<file path="src/rtl/counter_pkg.sv">
// counter_pkg: shared encodings for the up/down counter's mode and direction controls.
package counter_pkg;
  localparam logic MODE_SAT  = 1'b0;
  localparam logic MODE_WRAP = 1'b1;
  localparam logic DIR_UP    = 1'b1;
  localparam logic DIR_DOWN  = 1'b0;
endpackage

</file>
<file path="src/rtl/updown_counter_gen_if.sv">
// updown_counter_gen_if: control, bound and status signals of the bounded up/down counter.
interface updown_counter_gen_if #(parameter int SIZE = 8, parameter int STEP_W = 4);
  logic              ENABLE;
  logic              CONTROL;
  logic              MODE;
  logic [STEP_W-1:0] STEP;
  logic [SIZE-1:0]   LOWER;
  logic [SIZE-1:0]   UPPER;
  logic              LOAD;
  logic [SIZE-1:0]   LOAD_VALUE;
  logic              CLR_FLAGS;
  logic [SIZE-1:0]   COUNT;
  logic              AT_MAX;
  logic              AT_MIN;
  logic              OVF;
  logic              UNF;
  logic              OVF_STICKY;
  logic              UNF_STICKY;
  logic              CFG_ERR;
  modport master (
    output ENABLE, CONTROL, MODE, STEP, LOWER, UPPER, LOAD, LOAD_VALUE, CLR_FLAGS,
    input  COUNT, AT_MAX, AT_MIN, OVF, UNF, OVF_STICKY, UNF_STICKY, CFG_ERR
  );
  modport slave (
    input  ENABLE, CONTROL, MODE, STEP, LOWER, UPPER, LOAD, LOAD_VALUE, CLR_FLAGS,
    output COUNT, AT_MAX, AT_MIN, OVF, UNF, OVF_STICKY, UNF_STICKY, CFG_ERR
  );
endinterface

</file>
<file path="src/rtl/counter_next_calc.sv">
// counter_next_calc: combinational next-count and overflow/underflow events for one bounded step.
module counter_next_calc import counter_pkg::*; #(
  parameter int SIZE   = 8,
  parameter int STEP_W = 4
) (
  input  logic [SIZE-1:0]   count_i,
  input  logic [STEP_W-1:0] step_i,
  input  logic [SIZE-1:0]   lower_i,
  input  logic [SIZE-1:0]   upper_i,
  input  logic              control_i,
  input  logic              mode_i,
  output logic [SIZE-1:0]   next_o,
  output logic              ovf_evt_o,
  output logic              unf_evt_o,
  output logic              out_of_range_o
);
  localparam int W = SIZE + 1;
  logic [W-1:0] sum, diff;
  logic oor_hi, oor_lo, up, hold, wrap, up_ok, dn_ok;
  // One extra bit keeps the carry/borrow so full-range bounds never alias.
  always_comb begin
    oor_hi         = count_i > upper_i;
    oor_lo         = count_i < lower_i;
    sum            = {1'b0, count_i} + W'(step_i);
    diff           = {1'b0, count_i} - W'(step_i);
    up             = control_i == DIR_UP;
    wrap           = mode_i == MODE_WRAP;
    hold           = step_i == '0;
    up_ok          = sum <= {1'b0, upper_i};
    dn_ok          = !diff[SIZE] && diff[SIZE-1:0] >= lower_i;
    out_of_range_o = oor_hi || oor_lo;
    ovf_evt_o      = !out_of_range_o && !hold && up && !up_ok;
    unf_evt_o      = !out_of_range_o && !hold && !up && !dn_ok;
    next_o         = oor_hi ? upper_i :
                     oor_lo ? lower_i :
                     hold   ? count_i :
                     up     ? (up_ok ? sum[SIZE-1:0] : (wrap ? lower_i : upper_i)) :
                              (dn_ok ? diff[SIZE-1:0] : (wrap ? upper_i : lower_i));
  end
endmodule

</file>
<file path="src/rtl/updown_counter_gen.sv">
// updown_counter_gen: bounded up/down counter with load, saturate/wrap modes and sticky flags.
module updown_counter_gen #(
  parameter int              SIZE      = 8,
  parameter int              STEP_W    = 4,
  parameter logic [SIZE-1:0] RESET_VAL = '0
) (
  input logic                 CLOCK,
  input logic                 RESET,
  updown_counter_gen_if.slave bus
);
  logic [SIZE-1:0] count_q, count_d, nxt, load_val;
  logic ovf_q, ovf_d, unf_q, unf_d, ovfs_q, ovfs_d, unfs_q, unfs_d;
  logic cfg_err, cnt_en, ovf_evt, unf_evt, oor;
  counter_next_calc #(.SIZE(SIZE), .STEP_W(STEP_W)) u_calc (
    .count_i        (count_q),
    .step_i         (bus.STEP),
    .lower_i        (bus.LOWER),
    .upper_i        (bus.UPPER),
    .control_i      (bus.CONTROL),
    .mode_i         (bus.MODE),
    .next_o         (nxt),
    .ovf_evt_o      (ovf_evt),
    .unf_evt_o      (unf_evt),
    .out_of_range_o (oor)
  );
  // With inverted bounds there is no valid range, so loads pass through unclamped.
  always_comb begin
    cfg_err  = bus.LOWER > bus.UPPER;
    load_val = cfg_err                     ? bus.LOAD_VALUE :
               bus.LOAD_VALUE > bus.UPPER  ? bus.UPPER :
               bus.LOAD_VALUE < bus.LOWER  ? bus.LOWER : bus.LOAD_VALUE;
    cnt_en   = !bus.LOAD && bus.ENABLE && !cfg_err;
    count_d  = bus.LOAD ? load_val : cnt_en ? nxt : count_q;
    ovf_d    = cnt_en && !oor && ovf_evt;
    unf_d    = cnt_en && !oor && unf_evt;
    ovfs_d   = ovf_d || (ovfs_q && !bus.CLR_FLAGS);
    unfs_d   = unf_d || (unfs_q && !bus.CLR_FLAGS);
  end
  always_ff @(posedge CLOCK or negedge RESET) begin
    if (!RESET) begin
      count_q <= RESET_VAL;
      ovf_q   <= 1'b0;
      unf_q   <= 1'b0;
      ovfs_q  <= 1'b0;
      unfs_q  <= 1'b0;
    end else begin
      count_q <= count_d;
      ovf_q   <= ovf_d;
      unf_q   <= unf_d;
      ovfs_q  <= ovfs_d;
      unfs_q  <= unfs_d;
    end
  end
  assign bus.COUNT      = count_q;
  assign bus.AT_MAX     = count_q == bus.UPPER;
  assign bus.AT_MIN     = count_q == bus.LOWER;
  assign bus.OVF        = ovf_q;
  assign bus.UNF        = unf_q;
  assign bus.OVF_STICKY = ovfs_q;
  assign bus.UNF_STICKY = unfs_q;
  assign bus.CFG_ERR    = cfg_err;
endmodule

</file>
<file path="src/flat_wrapper.sv">
// flat-port wrapper written by rule: the top's interface ports become plain ports
module updown_counter_gen_flat 
#(
  parameter int              SIZE      = 8,
  parameter int              STEP_W    = 4,
  parameter logic [SIZE-1:0] RESET_VAL = '0
)
  (CLOCK, RESET, bus_ENABLE, bus_CONTROL, bus_MODE, bus_STEP, bus_LOWER, bus_UPPER, bus_LOAD, bus_LOAD_VALUE, bus_CLR_FLAGS, bus_COUNT, bus_AT_MAX, bus_AT_MIN, bus_OVF, bus_UNF, bus_OVF_STICKY, bus_UNF_STICKY, bus_CFG_ERR);
  updown_counter_gen_if #(.SIZE(SIZE), .STEP_W(STEP_W)) bus_i ();
  input logic CLOCK;
  input logic RESET;
  input wire logic [$bits(bus_i.ENABLE)-1:0] bus_ENABLE;
  input wire logic [$bits(bus_i.CONTROL)-1:0] bus_CONTROL;
  input wire logic [$bits(bus_i.MODE)-1:0] bus_MODE;
  input wire logic [$bits(bus_i.STEP)-1:0] bus_STEP;
  input wire logic [$bits(bus_i.LOWER)-1:0] bus_LOWER;
  input wire logic [$bits(bus_i.UPPER)-1:0] bus_UPPER;
  input wire logic [$bits(bus_i.LOAD)-1:0] bus_LOAD;
  input wire logic [$bits(bus_i.LOAD_VALUE)-1:0] bus_LOAD_VALUE;
  input wire logic [$bits(bus_i.CLR_FLAGS)-1:0] bus_CLR_FLAGS;
  output wire logic [$bits(bus_i.COUNT)-1:0] bus_COUNT;
  output wire logic [$bits(bus_i.AT_MAX)-1:0] bus_AT_MAX;
  output wire logic [$bits(bus_i.AT_MIN)-1:0] bus_AT_MIN;
  output wire logic [$bits(bus_i.OVF)-1:0] bus_OVF;
  output wire logic [$bits(bus_i.UNF)-1:0] bus_UNF;
  output wire logic [$bits(bus_i.OVF_STICKY)-1:0] bus_OVF_STICKY;
  output wire logic [$bits(bus_i.UNF_STICKY)-1:0] bus_UNF_STICKY;
  output wire logic [$bits(bus_i.CFG_ERR)-1:0] bus_CFG_ERR;
  assign bus_i.ENABLE = bus_ENABLE;
  assign bus_i.CONTROL = bus_CONTROL;
  assign bus_i.MODE = bus_MODE;
  assign bus_i.STEP = bus_STEP;
  assign bus_i.LOWER = bus_LOWER;
  assign bus_i.UPPER = bus_UPPER;
  assign bus_i.LOAD = bus_LOAD;
  assign bus_i.LOAD_VALUE = bus_LOAD_VALUE;
  assign bus_i.CLR_FLAGS = bus_CLR_FLAGS;
  assign bus_COUNT = bus_i.COUNT;
  assign bus_AT_MAX = bus_i.AT_MAX;
  assign bus_AT_MIN = bus_i.AT_MIN;
  assign bus_OVF = bus_i.OVF;
  assign bus_UNF = bus_i.UNF;
  assign bus_OVF_STICKY = bus_i.OVF_STICKY;
  assign bus_UNF_STICKY = bus_i.UNF_STICKY;
  assign bus_CFG_ERR = bus_i.CFG_ERR;
  updown_counter_gen #(.SIZE(SIZE), .STEP_W(STEP_W), .RESET_VAL(RESET_VAL)) u_core (.CLOCK(CLOCK), .RESET(RESET), .bus(bus_i));
endmodule
</file>
<file path="config.mk">
export PLATFORM = asap7
export DESIGN_NAME = updown_counter_gen_flat
export DESIGN_NICKNAME = d
export VERILOG_FILES = /design/src/rtl/counter_pkg.sv /design/src/rtl/updown_counter_gen_if.sv /design/src/rtl/counter_next_calc.sv /design/src/rtl/updown_counter_gen.sv /design/src/flat_wrapper.sv
export SDC_FILE = /design/constraint.sdc
export NUM_CORES = 1
export LEC_CHECK = 0
export BUFFER_PORTS_ARGS = -buffer_cell BUFx2_ASAP7_75t_R
export CAP_MARGIN = 20
export CORE_UTILIZATION = 60
export CORNER = BC
export DETAILED_ROUTE_END_ITERATION = 6
export GPL_ROUTABILITY_DRIVEN = 0
export GPL_TIMING_DRIVEN = 0
export MAX_ROUTING_LAYER = M5
export PLACE_DENSITY = 0.89
export SLEW_MARGIN = 5
export SYNTH_ARGS = -nofsm -noshare
export SYNTH_HDL_FRONTEND = slang
export SYNTH_SLANG_ARGS = --single-unit
</file>
<file path="constraint.sdc">
# times in ps, capacitances in fF
create_clock -name CLOCK -period 452 [get_ports CLOCK]
set_input_delay 22.6 -clock CLOCK [delete_from_list [all_inputs] [get_ports CLOCK]]
set_output_delay 22.6 -clock CLOCK [all_outputs]
set_load 2 [all_outputs]
</file>
# After elaboration in Yosys (flattened, before gate mapping)
# Index checks and enable logic that the tools add are counted.
# word_totals
reg_bits	12
output_inout_bits	15
wordCells	58
inputBits	35
# classes
magnitude_cmp	7
add_sub_neg	2
n_eq_ne	3
n_reduce_logical	28
mux	13
# ops
operator	count
$mux 8	13
$gt 8x8->1	3
$eq 8x8->1	2
$lt 8x8->1	2
$logic_and 1x1->1	13
$add 8x4->9	1
$le 9x8->1	1
$logic_not 1->1	9
$sub 8x4->9	1
$ge 8x8->1	1
$logic_not 4->1	1
$ne 4x4->1 const B	1
$logic_or 1x1->1	3
$reduce_and 2->1	1
$reduce_bool 2->1	1

# Depth between registers and ports, before layout
# Gate-level depths: netlist of run 1.
# logic_depth
depth_word	10
ltp_mapped	14
mapped_depth_nobuf	12

# Cells and area by module
# A second synthesis of run 1 with hierarchy kept.
# hier_totals
cells_unflattened	574
area_unflattened_um2	64.983
# by_module_without_submodules
mod	cells_each	instances	seq_area_each_um2	area_each_um2
counter_next_calc	321	1	0.000	34.292
updown_counter_gen	253	1	4.549	30.691

# Worst setup path before layout of run 1
# OpenSTA, ideal clock, no wires.
# synth_timing
path_kind	reg-to-reg
startpoint	reg u_core.count_q[0], in the netlist u_core.bus.COUNT[0]
endpoint	reg u_core.count_q[1], in the netlist u_core.bus.COUNT[1]
stages_incl_launch_ff	15
synth_period_minus_slack_ps	356.2
setup_time_ps	14.7
n_path_buf	2
t_required_ps	437.3
arrival_ps	341.5
slack_ps	95.8
cell_sequence	DFFASRHQNx1 > BUFx3 > AND2x2 > FAx1 > FAx1 > AND2x2 > MAJx2 > OR2x2 > MAJx2 > OA211x2 > BUFx4f > NOR2x2 > OA211x2 > OA31x2 > OA31x2
# synth_via
elab_chain_cells	10
elab_cells_between_ends	18
classes_between	add/sub: 2; order compare: 4; eq/ne: 1; mux: 8; reduce/logical: 3
# synth_lines
item	line_no	rtl
start: declaration	updown_counter_gen.sv:11	logic [SIZE-1:0] count_q, count_d, nxt, load_val;
start signal: assignment	updown_counter_gen.sv:47	count_q <= count_d;
$sub 8x4->9	counter_next_calc.sv:25	diff = {1'b0, count_i} - W'(step_i);
$ge 8x8->1 or $logic_not 1->1 (tied branches)	counter_next_calc.sv:30	dn_ok = !diff[SIZE] && diff[SIZE-1:0] >= lower_i;
$logic_and 1x1->1	counter_next_calc.sv:30	
$mux 8	counter_next_calc.sv:38	(dn_ok ? diff[SIZE-1:0] : (wrap ? upper_i : lower_i));
$mux 8	counter_next_calc.sv:37	up ? (up_ok ? sum[SIZE-1:0] : (wrap ? lower_i : upper_i)) :
$mux 8	counter_next_calc.sv:36	hold ? count_i :
$mux 8	counter_next_calc.sv:35	oor_lo ? lower_i :
$mux 8	counter_next_calc.sv:34	next_o = oor_hi ? upper_i :
$mux 8 (2 in a row)	updown_counter_gen.sv:33	count_d = bus.LOAD ? load_val : cnt_en ? nxt : count_q;
# Several ways; a longest one is shown, not always the timed one. The select of a mux whose other input is x is not followed.
# A chain may end at the register's enable or synchronous reset.

# Worst setup path in the final report of run 1
# layout_timing
startpoint	reg u_core.count_q[0], in the netlist u_core.bus.COUNT[0]
endpoint	reg u_core.count_q[2], in the netlist u_core.bus.COUNT[2]
# Same word-level chain as after synthesis.

==> results.py, run 1 <==
metrics = {
    "worst_setup_path": {
        "path_cells": "BUFx3, AND2x2, FAx1, FAx1, AND2x2, MAJx2, OR2x2, MAJx2, OA211x2, BUFx4f, NOR2x2, OA211x2, OA31x2, OA31x2",
        "worstSetupPathType": "flip-flop to flip-flop",
        "crit_cells": 14,
        "worst_ep_arrival_time_ps": 407,
        "cp_top_family": "adder cells",
        "reg2reg_from": "u_core.bus.COUNT[0]$_DFFE_PN0P_",
        "slowest_delay_ps": 58,
        "cp-end-kind": "flip-flop",
        "startpoint_type": "flip-flop",
        "crit_buf_inv": 2,
        "r2r_cells": 14,
        "critPathMaxFanout": 10,
        "crit_slowest_cell": "FAx1",
        "startpoint": "u_core.bus.COUNT[0]$_DFFE_PN0P_",
        "required_ps": 473,
    },
    "floorplanning": {
        "initial_core_util": 0.621,
        "rows": 34,
        "die_area_um2": 131,
        "die_h_um": 11.4,
        "die_w_um": 11.4,
        "io_pins": 50,
        "core_region_area_um2": 86.3,
    },
    "placed_design": {
        "numPortBuffers": 39,
        "dp_hpwl_mm": 1.07,
        "place_area_um2": 58.9,
    },
    "detailed_routing": {
        "drt_iter0_markers": 128,
        "wl_per_cell_um": 2.21,
        "drc_errors": 0,
        "via_per_inst": 7.87,
        "wl_mm": 1.30,
        "ant_nets": 0,
        "dr.pass1.iters": 4,
        "vias": 4629,
    },
    "min_path": {
        "hp-class": "input port to async pin",
    },
    "clock_tree": {
        "cts_made_buffers": 3,
        "path_clk_slew_ps": 20,
        "cts_buffer_depth": 2,
        "root_buffer": "BUFx2",
        "cts_tree": "done",
        "cts_max_level": 1,
        "clk_latency_ps": 32,
        "cts_resized": 0,
        "cts_sinks": 12,
    },
    "sta": {
        "fin_crit_sh": 0.855,
        "rsz0062_at_grt": "no",
        "maxSlewViolCount": 0,
        "fin_tns_setup_ps": 0,
        "layout_min_cycle_time_ps": 387,
        "worst_pin_slew_ps": 91.1,
        "hold_viol_final": 0,
        "setup_viol": 0,
        "slew_headroom": 0.715,
        "final.setup_skew_ps": 2.35,
        "max_freq_mhz": 2590,
    },
    "power_and_ir_drop": {
        "leakage_uw": 0.0374,
        "p_per_area_nw_per_um2": 10600,
        "peakVddDrop_v": 0.00356,
    },
    "final_layout": {
        "diodes": 0,
        "nets": 559,
        "syn2layout_area_growth_pct": 10.8,
        "final_cell_area_um2": 59.3,
        "drive_above_1_share": 0.546,
    },
    "flow_run": {
        "maxCapViolations": 0,
    },
    "synthesis": {
        "synth_area_um2": 53.6,
        "synth_area_leaders": "OA211x2 9.1%, DFFASRHQNx1 8.5%, OA31x2 6.1%",
        "postSynth.asyncResetShare": 1.00,
        "ys_seq_area_frac": 0.0849,
        "syn_area_per_cell_um2": 0.115,
        "synthCells": 465,
        "synth_top_area_frac": 0.0915,
        "yosysWarnings": 1,
        "synth_common_cells": "42 x INVx1, 42 x OA211x2, 34 x NAND2x1, 33 x AND2x2, 32 x OA21x2",
        "synth-seq-cells": 12,
        "synthFlopType": "DFFASRHQNx1",
        "ys_types": 50,
        "synth_top_area_cell": "OA211x2",
    },
    "global_routing": {
        "grtUsagem4": 0.0105,
        "grt_pass1_vias": 4232,
        "overflow": 0,
        "grt_first_pass_wirelength_mm": 2.03,
        "use_m3": 0.263,
        "gr-max-usage-layer": "M2",
        "grt_max_degree": 13,
        "grtUsagem2": 0.272,
        "grtUsageTotal": 0.153,
    },
    "run_status": {
        "status": "completed",
    },
}
-- per-layer routing --
| layer | part of all wire | vias to the layer above | wire (µm) |
|---|---|---|---|
| M1 | - | 1762 | - |
| M2 | 0.35 | 2448 | 452 |
| M3 | 0.51 | 388 | 669 |
| M4 | 0.12 | 31 | 157 |
| M5 | 0.017 | 0 | 22 |
| M6 | 0 | 0 | 0 |
| M7 | 0 | - | 0 |
-- final timing paths --
check                      slack [ps]                               to
hold reg to reg                    47  u_core.bus.UNF_STICKY$_DFF_PN0_
min in group CLOCK                  8  u_core.bus.UNF_STICKY$_DFF_PN0_
setup reg to reg                   65  u_core.bus.COUNT[2]$_DFFE_PN0P_
setup / recovery                   65  u_core.bus.COUNT[2]$_DFFE_PN0P_
hold / removal                      2  u_core.bus.COUNT[7]$_DFFE_PN0P_
max in group asynchronous         439  u_core.bus.COUNT[2]$_DFFE_PN0P_
-- power breakdown --
part | switching [µW] | internal, µW | leakage, µW
clock | 15.6 | 18.9 | 0.000283
sequential | 6.74 | 43.7 | 0.00137
combinational | 269 | 276 | 0.0358
-- per-stage QoR --
stage | utilization | hold WS [ps] | worst slack (ps) | std cells | power (µW)
2_1_floorplan | - | 5.70 | 95.8 | 476 | 526
3_3_place_gp | 0.682 | 26.9 | 72.4 | 583 | 583
3_5_place_dp | 0.682 | 26.5 | 69.4 | 583 | 590
4_1_cts | 0.688 | 4.31 | 67.4 | 588 | 624
5_1_grt | 0.688 | 4.58 | 53.2 | 588 | 646
6_report | 0.688 | 2.23 | 65.5 | 588 | 629
-- kinds of logic after synthesis --
family          Yosys count  synth area share
flops                    12            0.0849
buf+inv                  87             0.113
compound gates          172             0.411
fa+ha+maj                18            0.0485
other cells               1          0.000817
simple gates            144             0.248
xor+xnor                 31            0.0928
-- final cells by class --
type / count / area, µm²
Fill cell: 458 / 26.9
Tap cell: 68 / 1.98
Clock buffer: 4 / 0.394
Sequential cell: 12 / 4.55
Timing Repair Buffer: 40 / 2.92
Inverter: 47 / 2.22
Multi-Input combinational cell: 365 / 42.9
Buffer: 40 / 3.85
Tie cell: 12 / 0.525
-- flip-flops by register name, summed over array words and instances (netlist names) --
name and count:
u_core.bus.COUNT 8, u_core.bus.OVF_STICKY 1, u_core.bus.UNF_STICKY 1, u_core.bus.OVF 1, u_core.bus.UNF 1
-- cell usage in the layout (no fill, tap or decap), types with 6 or more instances in the layout --
cell type    instances
TIEHIx1             12
NAND2x1             34
OAI21x1             10
XNOR2x2             18
BUFx2               64
AND2x2              33
OR2x2               11
OR3x1               26
AND3x1              10
AO21x1              30
OA21x2              32
OA211x2             42
OA31x2              15
XOR2x2              13
AOI22x1              6
DFFASRHQNx1         12
AO22x1               6
NOR2x1              11
MAJx2               14
INVx1               42
AOI211x1            11
BUFx3                7
-- worst reg2reg max path: stages, from the launching register on --
cell         delay, ps
DFFASRHQNx1         41
BUFx3               21
AND2x2              21
FAx1                24
FAx1                58
AND2x2              25
MAJx2               19
OR2x2               17
MAJx2               20
OA211x2             23
BUFx4f              19
NOR2x2              21
OA211x2             27
OA31x2              20
OA31x2              20
-- what timing repair did --
item | in CTS | in global routing
hold buffers | 1 | 0
endpoints found under the hold margin | 12 | 0
setup buffers | 0 | 0
Power figures use the tool's default switching activity.
==> run 2, diff against run 1 <==
--- a/config.mk
+++ b/config.mk
@@ -14,6 +14,7 @@
 export GPL_TIMING_DRIVEN = 0
 export MAX_ROUTING_LAYER = M5
 export PLACE_DENSITY = 0.89
+export RECOVER_POWER = 50
 export SLEW_MARGIN = 5
 export SYNTH_ARGS = -nofsm -noshare
 export SYNTH_HDL_FRONTEND = slang
==> run 2 against run 1 <==
  * Wire length is the same
  * Sequential share of layout area hardly changed
  * Via count about the same
  * Core utilization is essentially flat
  * Count of clock-buffer cells in the layout unchanged
  * Clock power about the same
  * Critical path depth stayed put
  * Combinational power barely moved
  * Worst hold slack hardly changed
  * Register-to-register slack worse by 5 ps
  * Fmax down 1.3%
==> results.py, run 2 (synthesis results as in run 1) <==
metrics = {
    "placed_design": {
        "dp_hpwl_mm": 1.07,
        "numPortBuffers": 39,
    },
    "sta": {
        "setup_viol": 0,
        "hold_viol_final": 0,
        "max_freq_mhz": 2550,
        "slew_headroom": 0.715,
        "layout_min_cycle_time_ps": 392,
        "rsz0062_at_grt": "no",
        "worst_pin_slew_ps": 91.1,
        "fin_crit_sh": 0.866,
        "maxSlewViolCount": 0,
        "final.setup_skew_ps": 2.35,
        "fin_tns_setup_ps": 0,
    },
    "worst_setup_path": {
        "required_ps": 473,
        "cp-end-kind": "flip-flop",
        "critPathMaxFanout": 10,
        "slowest_delay_ps": 58,
        "worst_ep_arrival_time_ps": 412,
        "crit_slowest_cell": "FAx1",
        "cp_top_family": "adder cells",
        "startpoint_type": "flip-flop",
        "worstSetupPathType": "flip-flop to flip-flop",
        "crit_buf_inv": 2,
        "path_cells": "BUFx2, AND2x2, FAx1, FAx1, AND2x2, MAJx2, OR2x2, MAJx2, OA211x2, BUFx4f, NOR2x2, OA211x2, OA31x2, OA31x2",
    },
    "clock_tree": {
        "cts_max_level": 1,
        "cts_setup_buffers": 0,
        "root_buffer": "BUFx2",
        "cts_sinks": 12,
        "cts_resized": 0,
        "ctsHoldBuffers": 1,
        "cts_tree": "done",
        "cts_buffer_depth": 2,
        "path_clk_slew_ps": 20,
        "cts_made_buffers": 3,
        "clk_latency_ps": 32,
    },
    "min_path": {
        "hp-class": "input port to async pin",
    },
    "power_and_ir_drop": {
        "leakage_uw": 0.0374,
        "p_total_uw": 629,
        "peakVddDrop_v": 0.00356,
        "p_per_area_nw_per_um2": 10600,
    },
    "final_layout": {
        "final_cell_mix": "65 x BUFx2, 43 x INVx1, 42 x OA211x2",
        "drive_above_1_share": 0.544,
        "syn2layout_area_growth_pct": 10.7,
        "nets": 559,
        "layout_commonest_cell": "BUFx2",
        "nFillCells": 457,
        "largest_reg_flops": 8,
        "diodes": 0,
    },
    "detailed_routing": {
        "ant_nets": 0,
        "drt_iter0_markers": 128,
        "wl_per_cell_um": 2.21,
        "dr.pass1.iters": 4,
        "wl_mm": 1.30,
        "drc_errors": 0,
        "vias": 4625,
        "via_per_inst": 7.87,
    },
    "run_status": {
        "status": "completed",
    },
    "flow_run": {
        "maxCapViolations": 0,
    },
    "floorplanning": {
        "io_pins": 50,
        "die_w_um": 11.4,
        "die_area_um2": 131,
        "die_h_um": 11.4,
        "core_region_area_um2": 86.3,
        "initial_core_util": 0.621,
        "rows": 34,
    },
    "global_routing": {
        "overflow": 0,
        "grtUsageTotal": 0.153,
        "grtUsagem4": 0.0105,
        "grt_pass1_vias": 4232,
        "grt_first_pass_wirelength_mm": 2.03,
        "gr-max-usage-layer": "M2",
        "grt_max_degree": 13,
        "grtUsagem2": 0.272,
        "use_m3": 0.263,
    },
}
-- run 2: changes by cell type in the layout (fill, tap and decap cells not counted) --
cell,delta
INVx2,-1
BUFx3,-1
BUFx2,+1
INVx1,+1
-- run 2: path summary, 6_finish.rpt --
check,start,to,slack (ps),cells past startpoint
worst max-delay path,u_core.bus.COUNT[0]$_DFFE_PN0P_,u_core.bus.COUNT[2]$_DFFE_PN0P_,60,14
worst min-delay path,RESET,u_core.bus.COUNT[7]$_DFFE_PN0P_,2,2
worst max register to register,u_core.bus.COUNT[0]$_DFFE_PN0P_,u_core.bus.COUNT[2]$_DFFE_PN0P_,60,14
worst min register to register,u_core.bus.UNF_STICKY$_DFF_PN0_,u_core.bus.UNF_STICKY$_DFF_PN0_,47,2
max in group asynchronous,RESET,u_core.bus.COUNT[2]$_DFFE_PN0P_,439,2
min in group CLOCK,bus_CLR_FLAGS,u_core.bus.UNF_STICKY$_DFF_PN0_,8,3
-- run 2: layout make-up --
cell class / instances / area, µm² / share of cell area
multi-input combinational: 365 / 42.9 / 0.723
sequential: 12 / 4.55 / 0.0767
buffer: 40 / 3.83 / 0.0647
timing repair buffer: 40 / 2.92 / 0.0492
inverter: 47 / 2.20 / 0.0371
tap: 68 / 1.98 / 0.0334
tie: 12 / 0.525 / 0.00885
clock buffer: 4 / 0.394 / 0.00664
-- run 2: worst reg2reg max path, stage delays in order, from the launching register on --
cell	delay (ps)
DFFASRHQNx1	40
BUFx2	25
AND2x2	23
FAx1	25
FAx1	58
AND2x2	25
MAJx2	19
OR2x2	17
MAJx2	20
OA211x2	23
BUFx4f	19
NOR2x2	21
OA211x2	27
OA31x2	20
OA31x2	20
-- run 2: metrics by stage --
step	instance area, µm²	setup slack (ps)	std cells	util	hold slack [ps]
2_1_floorplan	54.0	95.8	476	-	5.70
3_3_place_gp	58.9	72.4	583	0.682	26.9
3_5_place_dp	58.9	69.4	583	0.682	26.5
4_1_cts	59.3	67.4	588	0.688	4.31
5_1_grt	59.3	47.8	588	0.687	4.58
6_report	59.3	60.5	588	0.687	2.22
-- run 2: routing by layer --
metal  part of all wire  wire length, µm
M2                 0.35              452
M5                0.017               22
M3                 0.51              669
M6                    0                0
M7                    0                0
M4                 0.12              157
-- run 2: power by group --
group	internal, µW	switching [µW]	total (µW)	leakage (µW)
clock	18.9	15.6	34.4	0.000283
combinational	275	269	544	0.0357
sequential	43.7	6.46	50.2	0.00137
==> run 3, diff against run 2 <==
--- a/config.mk
+++ b/config.mk
@@ -7,8 +7,10 @@
 export LEC_CHECK = 0
 export BUFFER_PORTS_ARGS = -buffer_cell BUFx2_ASAP7_75t_R
 export CAP_MARGIN = 20
+export CORE_ASPECT_RATIO = 0.6
 export CORE_UTILIZATION = 60
 export CORNER = BC
+export CTS_CLUSTER_SIZE = 30
 export DETAILED_ROUTE_END_ITERATION = 6
 export GPL_ROUTABILITY_DRIVEN = 0
 export GPL_TIMING_DRIVEN = 0
==> run 3 against run 2 <==
  * Sequential share of layout area hardly changed
  * Global-route usage is 1.5 points higher
  * Worst setup slack worse by 14 ps
  * First-iteration DRC count is 6.3% higher
  * Worst hold slack better by 0.54 ps
  * Power is 2.4% higher
  * Cell count is 2.6% lower
  * Largest cell class unchanged
  * Largest power group unchanged
  * Highest routed layer unchanged
==> results.py, run 3 (synthesis results as in run 1) <==
metrics = {
    "floorplanning": {
        "io_pins": 50,
        "die_w_um": 14.2,
        "rows": 26,
        "core_region_area_um2": 85.3,
        "die_area_um2": 132,
        "die_h_um": 9.32,
        "initial_core_util": 0.628,
    },
    "detailed_routing": {
        "vias": 4859,
        "dr.pass1.iters": 4,
        "wl_per_cell_um": 2.48,
        "wl_m3_um": 610,
        "dr_wl_m4_um": 271,
        "wl_mm": 1.42,
        "drt_iter0_markers": 136,
        "ant_nets": 0,
        "drc_errors": 0,
        "via_per_inst": 8.48,
        "wl_m2_um": 515,
    },
    "sta": {
        "hold_viol_final": 0,
        "worst_pin_slew_ps": 77.9,
        "layout_min_cycle_time_ps": 405,
        "hold_ws_ps": 2.76,
        "final.setup_skew_ps": 2.26,
        "maxSlewViolCount": 0,
        "max_freq_mhz": 2470,
        "slew_headroom": 0.757,
        "rsz0062_at_grt": "no",
        "fin_crit_sh": 0.896,
        "setup_viol": 0,
        "fin_tns_setup_ps": 0,
    },
    "power_and_ir_drop": {
        "internal-power_uw": 345,
        "swShare": 0.464,
        "p_per_area_nw_per_um2": 10900,
        "peakVddDrop_v": 0.00237,
        "p_total_uw": 644,
        "leakage_uw": 0.0375,
        "combPwrFrac": 0.857,
        "p_switching_uw": 299,
        "clkPwrFrac": 0.064,
        "seqPwrFrac": 0.078,
    },
    "run_status": {
        "status": "completed",
    },
    "global_routing": {
        "grtUsageTotal": 0.168,
        "grt_pass1_vias": 4254,
        "grt_max_degree": 13,
        "overflow": 0,
        "grt_first_pass_wirelength_mm": 2.16,
    },
    "worst_setup_path": {
        "critPathMaxFanout": 10,
        "cp_top_family": "adder cells",
        "worstSetupPathType": "flip-flop to flip-flop",
        "slowest_delay_ps": 63,
        "r2r_cells": 14,
        "crit_slowest_cell": "FAx1",
        "reg2reg_setup_slack_ps": 47,
        "crit_buf_inv": 2,
        "crit_cells": 14,
        "cp-end-kind": "flip-flop",
        "startpoint": "u_core.bus.COUNT[0]$_DFFE_PN0P_",
        "endpoint": "u_core.bus.COUNT[2]$_DFFE_PN0P_",
        "startpoint_type": "flip-flop",
        "required_ps": 478,
        "reg2reg_from": "u_core.bus.COUNT[0]$_DFFE_PN0P_",
        "path_cells": "BUFx2, AND2x2, FAx1, FAx1, AND2x2, MAJx2, OR2x2, MAJx2, OA211x2, BUFx4f, NOR2x2, OA211x2, OA31x2, OA31x2",
        "worst_ep_arrival_time_ps": 431,
        "reg2reg_to": "u_core.bus.COUNT[2]$_DFFE_PN0P_",
    },
    "min_path": {
        "hp-class": "input port to flip-flop",
    },
    "final_layout": {
        "largest_reg_flops": 8,
        "diodes": 0,
        "drive_above_1_share": 0.545,
        "final_cells": 573,
        "nets": 560,
        "final_cell_mix": "63 x BUFx2, 43 x INVx1, 42 x OA211x2",
        "syn2layout_area_growth_pct": 10.2,
        "layout_commonest_cell": "BUFx2",
    },
    "clock_tree": {
        "cts_max_level": 1,
        "root_buffer": "BUFx4",
        "cts_resized": 0,
        "ctsHoldBuffers": 2,
        "cts_sinks": 12,
        "clk_latency_ps": 38,
        "cts_made_buffers": 3,
        "path_clk_slew_ps": 14,
        "cts_tree": "done",
        "cts_setup_buffers": 0,
        "cts_buffer_depth": 2,
    },
    "placed_design": {
        "dp_hpwl_mm": 1.16,
        "numPortBuffers": 39,
        "dp.cells": 567,
    },
    "flow_run": {
        "maxCapViolations": 0,
    },
}
-- run 3: changes by cell type in the layout (fill, tap and decap cells not counted) --
cell,delta
BUFx4,+3
BUFx2,-2
-- run 3: per-layer routing --
layer,part of all wire,GRT usage
M2,0.36,0.344
M3,0.43,0.232
M4,0.19,0.0384
M5,0.017,0.0144
M6,0,-
M7,0,-
-- run 3: worst min path at each step --
stage                  startpoint                               to  slack, ps  cells past startpoint
global placement            RESET  u_core.bus.UNF_STICKY$_DFF_PN0_         27                      1
global route        bus_CLR_FLAGS  u_core.bus.OVF_STICKY$_DFF_PN0_          3                      3
CTS                 bus_CLR_FLAGS  u_core.bus.UNF_STICKY$_DFF_PN0_          3                      3
detailed placement          RESET  u_core.bus.UNF_STICKY$_DFF_PN0_         27                      1
finish              bus_CLR_FLAGS  u_core.bus.UNF_STICKY$_DFF_PN0_          3                      3
floorplan                   RESET  u_core.bus.COUNT[0]$_DFFE_PN0P_          6                      0
-- run 3: power by group through the flow --
stage | clock, µW | combinational, µW | sequential [µW]
after floorplan | 0 | 475 | 51.0
after global placement | 0 | 535 | 51.4
after detailed placement | 0 | 543 | 51.5
after CTS | 41.0 | 545 | 50.8
after global routing | 43.1 | 565 | 51.0
final | 41.5 | 552 | 50.5
-- run 3: worst min-delay path, cell delays in order --
cell and delay, ps:
BUFx2 10, INVx1 6, AO21x1 15
-- run 3: stage by stage --
step / setup slack, ps / util / instance area (µm²)
after floorplan: 95.8 / - / 54.0
after global placement: 61.3 / 0.685 / 58.4
after detailed placement: 58.2 / 0.685 / 58.4
after CTS: 56.4 / 0.692 / 59.0
after global routing: 42.5 / 0.692 / 59.0
final: 46.8 / 0.692 / 59.0
-- run 3: area by class of cell --
| class | instances | area, µm² |
|---|---|---|
| Sequential cell | 12 | 4.55 |
| Inverter | 47 | 2.20 |
| Tap cell | 52 | 1.52 |
| Fill cell | 456 | 26.3 |
| Timing Repair Buffer | 41 | 2.99 |
| Clock buffer | 4 | 0.481 |
| Buffer | 40 | 3.83 |
| Multi-Input combinational cell | 365 | 42.9 |
| Tie cell | 12 | 0.525 |
